$ cat config.mk
export PLATFORM = asap7
export DESIGN_NAME = sr_input_conditioner
export DESIGN_NICKNAME = d
export VERILOG_FILES = /design/src/rtl/sr_input_conditioner.sv
export SDC_FILE = /design/constraint.sdc
export NUM_CORES = 1
export LEC_CHECK = 0
export BUFFER_PORTS_ARGS = -buffer_cell BUFx2_ASAP7_75t_R
export CAP_MARGIN = 10
export CORE_ASPECT_RATIO = 2
export CORE_MARGIN = 1
export CORE_UTILIZATION = 35
export CORNER = TC
export CTS_BUF_LIST = BUFx8_ASAP7_75t_R
export CTS_CLUSTER_SIZE = 25
export DETAILED_ROUTE_END_ITERATION = 16
export PLACE_DENSITY = 0.53
export SETUP_SLACK_MARGIN = 5.0
export SLEW_MARGIN = 20
export SYNTH_ARGS = -nofsm -noshare
export SYNTH_HDL_FRONTEND = slang
export SYNTH_SLANG_ARGS = --single-unit
$ cat constraint.sdc
# times in ps, capacitances in fF
create_clock -name clk -period 310 [get_ports clk]
set_input_delay 93 -clock clk [delete_from_list [all_inputs] [get_ports clk]]
set_output_delay 93 -clock clk [all_outputs]
set_load 5 [all_outputs]
$ cat src/rtl/sr_input_conditioner.sv
// Input conditioner for the sr_latch: synchronise, debounce and edge-detect two raw
// request lines, then arbitrate them into mutually exclusive fixed-width S/R pulses.
module sr_input_conditioner #(
    parameter int SYNC_STAGES     = 2,
    parameter int DEBOUNCE_CYCLES = 4,
    parameter int PULSE_WIDTH     = 2,
    parameter int GAP_CYCLES      = 1,
    parameter bit RESET_PRIORITY  = 1'b1
) (
    input  logic clk,
    input  logic rst,
    input  logic set_raw,
    input  logic reset_raw,
    output logic S,
    output logic R,
    output logic busy,
    output logic conflict,
    output logic state_q
);

    localparam int DW   = $clog2(DEBOUNCE_CYCLES + 1);
    localparam int MAXC = (PULSE_WIDTH > GAP_CYCLES) ? PULSE_WIDTH : GAP_CYCLES;
    localparam int CW   = $clog2(MAXC + 1);

    typedef enum logic [1:0] {
        IDLE,
        PULSE_S,
        PULSE_R,
        GAP
    } state_t;

    // Channel index 0 is set, 1 is reset throughout.
    logic [SYNC_STAGES-1:0] set_sync;
    logic [SYNC_STAGES-1:0] rst_sync;
    logic [1:0]             synced;
    logic [1:0][DW-1:0]     cnt;
    logic [1:0]             lvl;
    logic [1:0]             lvl_d;
    logic [1:0]             rise;
    logic [1:0]             pend;
    state_t                 st;
    logic [CW-1:0]          fcnt;

    assign synced = {rst_sync[SYNC_STAGES-1], set_sync[SYNC_STAGES-1]};
    assign rise   = lvl & ~lvl_d;

    always_ff @(posedge clk or posedge rst) begin
        if (rst) begin
            set_sync <= '0;
            rst_sync <= '0;
        end else begin
            set_sync <= {set_sync[SYNC_STAGES-2:0], set_raw};
            rst_sync <= {rst_sync[SYNC_STAGES-2:0], reset_raw};
        end
    end

    // Level only moves after DEBOUNCE_CYCLES consecutive disagreeing samples.
    always_ff @(posedge clk or posedge rst) begin
        if (rst) begin
            cnt   <= '0;
            lvl   <= '0;
            lvl_d <= '0;
        end else begin
            for (int i = 0; i < 2; i++) begin
                if (synced[i] == lvl[i]) begin
                    cnt[i] <= '0;
                end else if (int'(cnt[i]) == DEBOUNCE_CYCLES - 1) begin
                    lvl[i] <= synced[i];
                    cnt[i] <= '0;
                end else begin
                    cnt[i] <= cnt[i] + 1'b1;
                end
            end
            lvl_d <= lvl;
        end
    end

    always_ff @(posedge clk or posedge rst) begin
        if (rst) begin
            st       <= IDLE;
            fcnt     <= '0;
            pend     <= '0;
            S        <= 1'b0;
            R        <= 1'b0;
            busy     <= 1'b0;
            conflict <= 1'b0;
            state_q  <= 1'b0;
        end else begin
            conflict <= 1'b0;
            pend     <= pend | rise;
            unique case (st)
                IDLE: begin
                    fcnt <= '0;
                    if (pend[0] && pend[1]) begin
                        conflict <= 1'b1;
                        pend     <= rise;
                        busy     <= 1'b1;
                        if (RESET_PRIORITY) begin
                            st      <= PULSE_R;
                            R       <= 1'b1;
                            state_q <= 1'b0;
                        end else begin
                            st      <= PULSE_S;
                            S       <= 1'b1;
                            state_q <= 1'b1;
                        end
                    end else if (pend[0]) begin
                        pend    <= {pend[1] | rise[1], rise[0]};
                        st      <= PULSE_S;
                        S       <= 1'b1;
                        busy    <= 1'b1;
                        state_q <= 1'b1;
                    end else if (pend[1]) begin
                        pend    <= {rise[1], pend[0] | rise[0]};
                        st      <= PULSE_R;
                        R       <= 1'b1;
                        busy    <= 1'b1;
                        state_q <= 1'b0;
                    end
                end
                PULSE_S, PULSE_R: begin
                    if (int'(fcnt) == PULSE_WIDTH - 1) begin
                        S    <= 1'b0;
                        R    <= 1'b0;
                        fcnt <= '0;
                        if (GAP_CYCLES == 0) begin
                            st   <= IDLE;
                            busy <= 1'b0;
                        end else begin
                            st <= GAP;
                        end
                    end else begin
                        fcnt <= fcnt + 1'b1;
                    end
                end
                GAP: begin
                    if (int'(fcnt) == GAP_CYCLES - 1) begin
                        st   <= IDLE;
                        busy <= 1'b0;
                        fcnt <= '0;
                    end else begin
                        fcnt <= fcnt + 1'b1;
                    end
                end
                default: begin
                    st   <= IDLE;
                    S    <= 1'b0;
                    R    <= 1'b0;
                    busy <= 1'b0;
                end
            endcase
        end
    end

endmodule

==> out/qor.csv, run 1 <==
metric,value,unit
Final Wtd Congestion,0.489,
fin crit period,251,ps
fraction of layout cells with a size suffix above 1,26.8,%
worst skew pair latency,47,ps
M2 WL,73,um
Worst path max stage delay,69,ps
Slew headroom,76.5,%
worst-path fanout max,3,
DRC viols,0,
PwrDens,20100,nW/um^2
Post-CTS Setup Inserts,0,
M3 routed WL,127,um
Post-Syn Area,15.4,sq um
clock-pin slew on the worst setup and hold paths,18,ps
full die area,76.3,sq um
CTS Hold Bufs,0,
Switch Pwr,143,uW
Vias,879,
fmax,3980,MHz
setup repair after global routing missed its margin,no,
Worst Setup Start Kind,register,
area grow syn2layout,27.0,%
Tcrit/Tclk final,81.0,%
wire per inst,1.13,um
clk_skew,2.33,ps
global-route wire length before repair,387,um
syn avg cell area,0.170,sq um
cts bufs inserted,3,
Total GRT Usage,4.22,%
Die Span X,6.70,um
Worst Max-Slew Pin Slew,75.3,ps
Static Leak,10.5,nW
post-synth top area share,61.4,%
# rows,34,
register bit total from synthesis,25,
Ys Warns,1,
largest net degree at the start of global routing,26,
DR WL M4,12,um
number of clock sinks,25,
Flop pwr share,45.0,%
top area cells in the synthesized netlist,"DFFASRHQNx1 (61%), INVx1 (4.8%), XOR2x2 (4.2%)",
# port buffers,8,
status,completed,
HP Class,input pin to register,
Setup TNS,0,ps
vias in the first global route,890,
CP max-delay cell,DFFASRHQNx1,
P_int,251,uW
DR iter-0 viols,30,
Cells after Synth,91,
largest area contributor in the synthesized netlist,DFFASRHQNx1,
"antenna viol nets, final",0,
Top Family by Delay on Critical Path,flip-flops,
Critical Path AT,158,ps
Starting Density,36.2,%
CTS Root Cell,BUFx8,
data required time at the worst endpoint,217,ps
Final Hold Fails,0,
global route overflow,0,
post-route worst setup slack,58.9,ps
cells along the critical path,INVx1 -> BUFx2,
Max Slew Vio Count,0,
dpl hpwl,170,um
Clock power frac,16.8,%
WL final,221,um
H-Tree Depth,1,
critical path endpoint category,output port,
CP Class,register to output port,
post-synthesis sequential area ratio,61.4,%
CTS max path bufs,2,
DR pass1 iterations,2,
Total Power,394,uW
vias per inst,4.51,
"Buf+Inv Stages, Crit Path",2,
CTS tree,built,
# IOs,9,
Ant. Diodes,0,
core box area,42.6,sq um
die height,11.4,um
Netlist cell types,21,
post-CTS sizing,0,
Peak VDD IR,6.76,mV
# Max-Cap Violations,0,
Place WS,110,ps
most frequent cells in the layout,"DFFASRHQNx1 (25), TIEHIx1 (25), INVx1 (17), BUFx2 (8), NAND2x1 (6)",
final setup fails,0,
Sw Ratio,36.4,%
layout net count,132,
combinational share of power,38.2,%
[cell usage after synthesis]
cell         number
DFFASRHQNx1      25
INVx1            17
NAND2x1           6
AND2x2            5
OA211x2           5
AO21x1            4
XOR2x2            4
AND3x1            3
AO22x1            3
OA21x2            3
AOI21x1           2
INVx2             2
NOR2x1            2
OAI22x1           2
OR3x1             2
AND2x4            1
AO21x2            1
AOI211x1          1
BUFx6f            1
OAI21x1           1
TIEHIx1           1
[per-layer routing]
metal	track usage [%]	part of all wire, %
M2	7.43	33
M5	2.33	3.2
M4	1.49	5.4
M6	0	0
M3	9.24	57
M7	0	0
[worst register-to-register path, stage delays in order, from the launching register on]
cell         delay [ps]
DFFASRHQNx1          88
NAND2x1              37
OR3x1                36
INVx1                 9
[sequential cells by signal (all words and copies together), names as in the netlist, 2 cells and up]
register	count
cnt	6
fcnt	2
lvl	2
lvl_d	2
pend	2
rst_sync	2
set_sync	2
st	2
[metrics by stage]
stage / hold WS (ps) / cells / instance area, sq um / util, %
2_1_floorplan: 46.6 / 115 / 16.5 / -
3_3_place_gp: 47.2 / 191 / 19.0 / 44.6
3_5_place_dp: 48.0 / 191 / 19.0 / 44.6
4_1_cts: 45.9 / 195 / 19.6 / 46.0
5_1_grt: 44.9 / 195 / 19.6 / 46.0
6_report: 46.1 / 195 / 19.6 / 46.0
[path summary, 6_finish.rpt]
kind	startpoint	slack, ps	cells past startpoint	endpoint
max in group asynchronous	rst	213	3	fcnt[1]$_DFF_PP0_
min	reset_raw	46	1	rst_sync[0]$_DFF_PP0_
min reg2reg	set_sync[0]$_DFF_PP0_	47	1	set_sync[1]$_DFF_PP0_
max	S$_DFFE_PP0P_	59	2	S
min in group asynchronous	rst	74	3	conflict$_DFF_PP0_
max reg2reg	st[1]$_DFFE_PP0P_	125	3	conflict$_DFF_PP0_
[cell families (layout without fill, tap and decap cells)]
logic type	Yosys count	count (layout)	synth area share, %
flops	25	25	61.4
simple gates	19	19	11.1
other cells	1	25	0.283
buf+inv	20	32	6.52
xor+xnor	4	4	4.15
compound gates	22	22	16.5
[area by class of cell]
class | instances | area (sq um)
clock buffers | 3 | 0.525
clock inverters | 1 | 0.0875
fillers | 234 | 23.0
inverters | 19 | 0.860
multi-input cells | 45 | 4.91
flip-flops and latches | 25 | 9.48
well taps | 68 | 1.98
tie cells | 25 | 1.09
repair buffers | 9 | 0.671
[power groups by stage]
| stage | Combinational [mW] | Sequential (mW) | Clock (mW) |
|---|---|---|---|
| final | 0.151 | 0.177 | 0.0660 |
| after global routing | 0.160 | 0.181 | 0.0703 |
| after CTS | 0.152 | 0.178 | 0.0675 |
| after detailed placement | 0.152 | 0.181 | 0 |
| after global placement | 0.150 | 0.179 | 0 |
| after floorplan | 0.140 | 0.171 | 0 |
Power figures use the tool's default switching activity.
==> run 2, diff against run 1 <==
clock period = 245 ps   (was 310 ps; I/O delays follow)
==> run 2 against run 1 <==
Net effect: die area did not move; cell count did not move; critical path depth did not move; global-route usage fell by 0.14 points; critical endpoint unchanged; wire length fell by 1.8%; via count fell by 1.9%; worst setup slack got worse by 45 ps.
==> out/qor.csv, run 2 (synthesis gave the netlist of run 1 again) <==
metric,value,unit,change
fraction of layout cells with a size suffix above 1,26.8,%,unchanged
H-Tree Depth,1,,unchanged
CTS Root Cell,BUFx8,,unchanged
Inst Count DP,191,,unchanged
Max Slew Vio Count,0,,unchanged
Total Power,495,uW,was 394 uW
clock-pin slew on the worst setup and hold paths,17,ps,was 18 ps
worst-path fanout max,3,,unchanged
"Buf+Inv Stages, Crit Path",2,,unchanged
hold_ws,28.0,ps,was 46.1 ps
Die Span X,6.70,um,unchanged
Static Leak,10.5,nW,about the same
M3 routed WL,129,um,was 127 um
final setup fails,0,,unchanged
Worst path max stage delay,70,ps,was 69 ps
global-route wire length before repair,383,um,was 387 um
full die area,76.3,sq um,unchanged
critical path endpoint category,output port,,unchanged
CTS Hold Bufs,0,,unchanged
wire per inst,1.11,um,was 1.13 um
post-route worst setup slack,13.5,ps,was 58.9 ps
status,completed,,unchanged
footprint of the multi-input gates,4.91,sq um,unchanged
DR iter-0 viols,22,,was 30
R2R setup slack,61,ps,was 125 ps
global route overflow,0,,unchanged
M2 WL,69,um,was 73 um
post-route cell area,19.6,sq um,about the same
Post-CTS Setup Inserts,0,,unchanged
HP Class,input pin to register,,unchanged
DR WL M4,11,um,was 12 um
DR pass1 iterations,3,,was 2
DRC viols,0,,unchanged
# IOs,9,,unchanged
Peak VDD IR,7.12,mV,was 6.76 mV
die height,11.4,um,unchanged
final core occ,45.9,%,was 46.0%
cells along the critical path,INVx1 -> BUFx2,,unchanged
Top Family by Delay on Critical Path,flip-flops,,unchanged
CTS tree,built,,unchanged
Top reg by flops,cnt,,unchanged
fin crit period,232,ps,
WP depth,2,,unchanged
RR Startpoint,st[1]$_DFFE_PP0P_,,unchanged
# Max-Cap Violations,0,,unchanged
core box area,42.6,sq um,unchanged
hold path cells,1,,unchanged
most frequent cells in the layout,"DFFASRHQNx1 (25), TIEHIx1 (25), INVx1 (17), BUFx2 (8), NAND2x1 (6)",,unchanged
fmax,4320,MHz,
setup repair after global routing missed its margin,no,,unchanged
Setup TNS,0,ps,unchanged
data required time at the worst endpoint,172,ps,was 217 ps
layout net count,132,,unchanged
post-CTS sizing,0,,unchanged
largest net degree at the start of global routing,26,,unchanged
Critical R2R Capture,conflict$_DFF_PP0_,,unchanged
CP max-delay cell,DFFASRHQNx1,,unchanged
Final Hold Fails,0,,unchanged
PwrDens,25300,nW/um^2,was 20100 nW/um^2
Tcrit/Tclk final,94.5,%,
Largest register FFs,6,,unchanged
Final Wtd Congestion,0.475,,was 0.489
area grow syn2layout,26.8,%,was 27.0%
dpl hpwl,170,um,about the same
register area,9.48,sq um,unchanged
Total GRT Usage,4.08,%,was 4.22%
number of clock sinks,25,,unchanged
clk_skew,1.78,ps,was 2.33 ps
hold path startpoint,reset_raw,,unchanged
Reg2Reg Depth,3,,unchanged
Finished Layout Cells,195,,unchanged
CTS max path bufs,2,,unchanged
vias in the first global route,849,,was 890
Critical Path AT,158,ps,about the same
Hold Crit Endpoint,rst_sync[0]$_DFF_PP0_,,unchanged
CP Class,register to output port,,unchanged
Place WS,58.3,ps,was 110 ps
cts bufs inserted,3,,unchanged
vias per inst,4.42,,was 4.51
Worst Max-Slew Pin Slew,73.4,ps,was 75.3 ps
# rows,34,,unchanged
fill cell count,239,,was 234
Ant. Diodes,0,,unchanged
WL final,217,um,was 221 um
placed cell area,19.0,sq um,unchanged
worst skew pair latency,46,ps,was 47 ps
Starting Density,36.2,%,unchanged
Slew headroom,77.0,%,was 76.5%
"antenna viol nets, final",0,,unchanged
# port buffers,8,,unchanged
Worst Setup Start Kind,register,,unchanged
Vias,862,,was 879
## run 2: cell types whose count changed in the layout (fill, tap and decap cells not counted)
cell	previous run	this run
INVx2	2	3
INVx4	1	0
## run 2: worst max-delay path by stage
stage | start | endpoint | slack, ps
floorplan | R$_DFFE_PP0P_ | R | 75
global placement | st[1]$_DFFE_PP0P_ | R$_DFFE_PP0P_ | 61
detailed placement | st[1]$_DFFE_PP0P_ | R$_DFFE_PP0P_ | 58
CTS | S$_DFFE_PP0P_ | S | 12
global route | S$_DFFE_PP0P_ | S | 8
finish | S$_DFFE_PP0P_ | S | 13
## run 2: per-layer routing
layer | part of all wire [%] | vias up | global-route usage, %
M1 | - | 336 | -
M4 | 5.1 | 7 | 1.26
M7 | 0 | - | 0
M6 | 0 | 0 | 0
M2 | 32 | 498 | 6.97
M3 | 59 | 21 | 9.36
M5 | 3.2 | 0 | 2.11
## run 2: area by class of cell
| class | count | area share (%) |
|---|---|---|
| Sequential cell | 25 | 48.4 |
| Multi-Input combinational cell | 45 | 25.1 |
| Tap cell | 68 | 10.1 |
| Tie cell | 25 | 5.58 |
| Inverter | 19 | 4.39 |
| Timing Repair Buffer | 9 | 3.43 |
| Clock buffer | 3 | 2.68 |
| Clock inverter | 1 | 0.298 |
## run 2: worst reg2reg max path: cells and delay by family, from the launching register on
kind	cells	stage delay, ps
simple gates	2	71
flops	1	87
buf+inv	1	9
## run 2: report_power, final
| group | total [mW] | internal, mW | switching, mW |
|---|---|---|---|
| Combinational | 0.190 | 0.0984 | 0.0916 |
| Clock | 0.0801 | 0.0429 | 0.0372 |
| Sequential | 0.225 | 0.175 | 0.0499 |
==> run 3, diff against run 2 <==
CORE_ASPECT_RATIO = 0.75   (was 2)
PLACE_DENSITY = 0.55   (was 0.53)
clock period = 185 ps   (was 245 ps; I/O delays follow)
==> run 3 against run 2 <==
Net effect: the flow now finishes with violations (negative setup slack); global-route usage fell by 0.32 points; count of clock-buffer cells in the layout did not move; non-clock buffer count rose by 6; first-iteration DRC count fell by 41%; critical path type unchanged; largest cell class unchanged; highest routed layer unchanged.
==> out/qor.csv, run 3 (synthesis gave the netlist of run 1 again) <==
metric,value,unit,change
status,finished with violations,,was completed
failing checks,negative setup slack,,
clk_skew,3.19,ps,was 1.78 ps
cells along the critical path,INVx1 -> BUFx3,,was INVx1 -> BUFx2
Reg2Reg Depth,4,,was 3
number of clock sinks,25,,unchanged
wire per inst,1.19,um,was 1.11 um
post-route cell area,19.5,sq um,was 19.6 sq um
H-Tree Depth,1,,unchanged
DRC viols,0,,unchanged
P_int,447,uW,was 316 uW
vias per inst,5.02,,was 4.42
most frequent cells in the layout,"DFFASRHQNx1 (25), TIEHIx1 (25), INVx1 (17), BUFx3 (12)",,"was DFFASRHQNx1 (25), TIEHIx1 (25), INVx1 (17), BUFx2 (8), NAND2x1 (6)"
Clock power frac,15.2,%,was 16.2%
Worst Max-Slew Pin Slew,73.6,ps,was 73.4 ps
Final Hold Fails,0,,unchanged
Ant. Diodes,0,,unchanged
setup repair after global routing missed its margin,yes,,was no
Flop pwr share,41.9,%,was 45.5%
CTS tree,built,,unchanged
worst skew pair latency,47,ps,was 46 ps
hold path cells,1,,unchanged
Tcrit/Tclk final,109,%,
fraction of layout cells with a size suffix above 1,30.8,%,was 26.8%
fill cell count,217,,was 239
DR pass1 iterations,2,,was 3
global-route wire length before repair,356,um,was 383 um
Vias,879,,was 862
Worst Setup Start Kind,register,,unchanged
Peak VDD IR,9.07,mV,was 7.12 mV
fin crit period,201,ps,
area grow syn2layout,26.2,%,was 26.8%
CP Class,register to output port,,unchanged
post-route worst setup slack,-16.2,ps,was 13.5 ps
Die Span X,9.67,um,was 6.70 um
DR iter-0 viols,13,,was 22
Sw Ratio,35.4,%,was 36.1%
# port buffers,8,,unchanged
Worst path max stage delay,63,ps,was 70 ps
Max Slew Vio Count,0,,unchanged
die height,7.75,um,was 11.4 um
critical path endpoint category,output port,,unchanged
Static Leak,11.4,nW,was 10.5 nW
combinational share of power,42.9,%,was 38.4%
data required time at the worst endpoint,130,ps,was 172 ps
global route overflow,0,,unchanged
Largest register FFs,6,,unchanged
fmax,4970,MHz,
CTS Hold Bufs,0,,unchanged
"antenna viol nets, final",0,,unchanged
hold_ws,9.09,ps,was 28.0 ps
Final Wtd Congestion,0.490,,was 0.475
Starting Density,35.8,%,was 36.2%
vias in the first global route,784,,was 849
final core occ,45.1,%,was 45.9%
CTS max path bufs,2,,unchanged
# IOs,9,,unchanged
placed cell area,18.3,sq um,was 19.0 sq um
Slew headroom,77.0,%,about the same
final setup fails,5,,was 0
Total GRT Usage,3.77,%,was 4.08%
# rows,21,,was 34
WL final,208,um,was 217 um
layout net count,138,,was 132
Top reg by flops,cnt,,unchanged
largest net degree at the start of global routing,26,,unchanged
core box area,43.2,sq um,was 42.6 sq um
CP max-delay cell,DFFASRHQNx1,,unchanged
dpl hpwl,159,um,was 170 um
full die area,75.0,sq um,was 76.3 sq um
cts bufs inserted,3,,unchanged
CTS Root Cell,BUFx8,,unchanged
worst-path fanout max,2,,was 3
# Max-Cap Violations,0,,unchanged
Critical Path AT,146,ps,was 158 ps
clock-pin slew on the worst setup and hold paths,18,ps,was 17 ps
HP Class,input pin to register,,unchanged
PwrDens,35500,nW/um^2,was 25300 nW/um^2
Switch Pwr,244,uW,was 179 uW
[run 3: power groups by stage]
stage / Combinational, mW / Sequential [mW] / Clock (mW)
2_1_floorplan: 0.235 / 0.286 / 0
3_3_place_gp: 0.262 / 0.293 / 0
3_5_place_dp: 0.265 / 0.295 / 0
4_1_cts: 0.293 / 0.288 / 0.107
5_1_grt: 0.310 / 0.293 / 0.112
6_report: 0.297 / 0.290 / 0.105
[run 3: metrics by stage]
stage,TNS (ps),setup WS (ps),power (mW),instances
after global routing,-83.8,-20.9,0.715,175
after detailed placement,0,9.69,0.560,166
after CTS,-63.4,-16.9,0.688,174
after floorplan,0,20.7,0.521,115
final,-58.6,-16.2,0.691,175
after global placement,0,13.2,0.555,166
[run 3: final cells by class]
class,count,area (sq um),area share (%)
Clock buffer,3,0.525,2.69
Clock inverter,1,0.0583,0.299
Inverter,19,0.860,4.42
Multi-Input combinational cell,45,4.97,25.5
Sequential cell,25,9.48,48.7
Tap cell,42,1.22,6.29
Tie cell,25,1.09,5.61
Timing Repair Buffer,15,1.27,6.51
[run 3: layer usage]
metal  vias to the layer above  GRT usage, %  wire length [um]
M2                         506          8.30                84
M7                           -             0                 0
M5                           0         0.885                 1
M6                           0             0                 0
M3                          23          7.20               104
M1                         348             -                 -
M4                           2          2.19                16
[run 3: repair_timing]
item,CTS,global route
pin swaps,0,2
setup buffers,4,1
gates cloned,0,0
resized for setup,5,1
setup endpoints to repair,5,6
[run 3: critical path: cells and delay by family, from the launching register on]
kind	cells	cell delay [ps]
flip-flops	1	63
buffers and inverters	2	37
[run 3: worst paths after layout]
kind	from	end	slack, ps
setup / recovery	S$_DFFE_PP0P_	S	-16
max in group asynchronous	rst	R$_DFFE_PP0P_	125
setup reg to reg	st[1]$_DFFE_PP0P_	busy$_DFFE_PP0P_	1
hold reg to reg	set_sync[0]$_DFF_PP0_	set_sync[1]$_DFF_PP0_	47
hold / removal	set_raw	set_sync[0]$_DFF_PP0_	9
min in group asynchronous	rst	cnt[2]$_DFF_PP0_	36
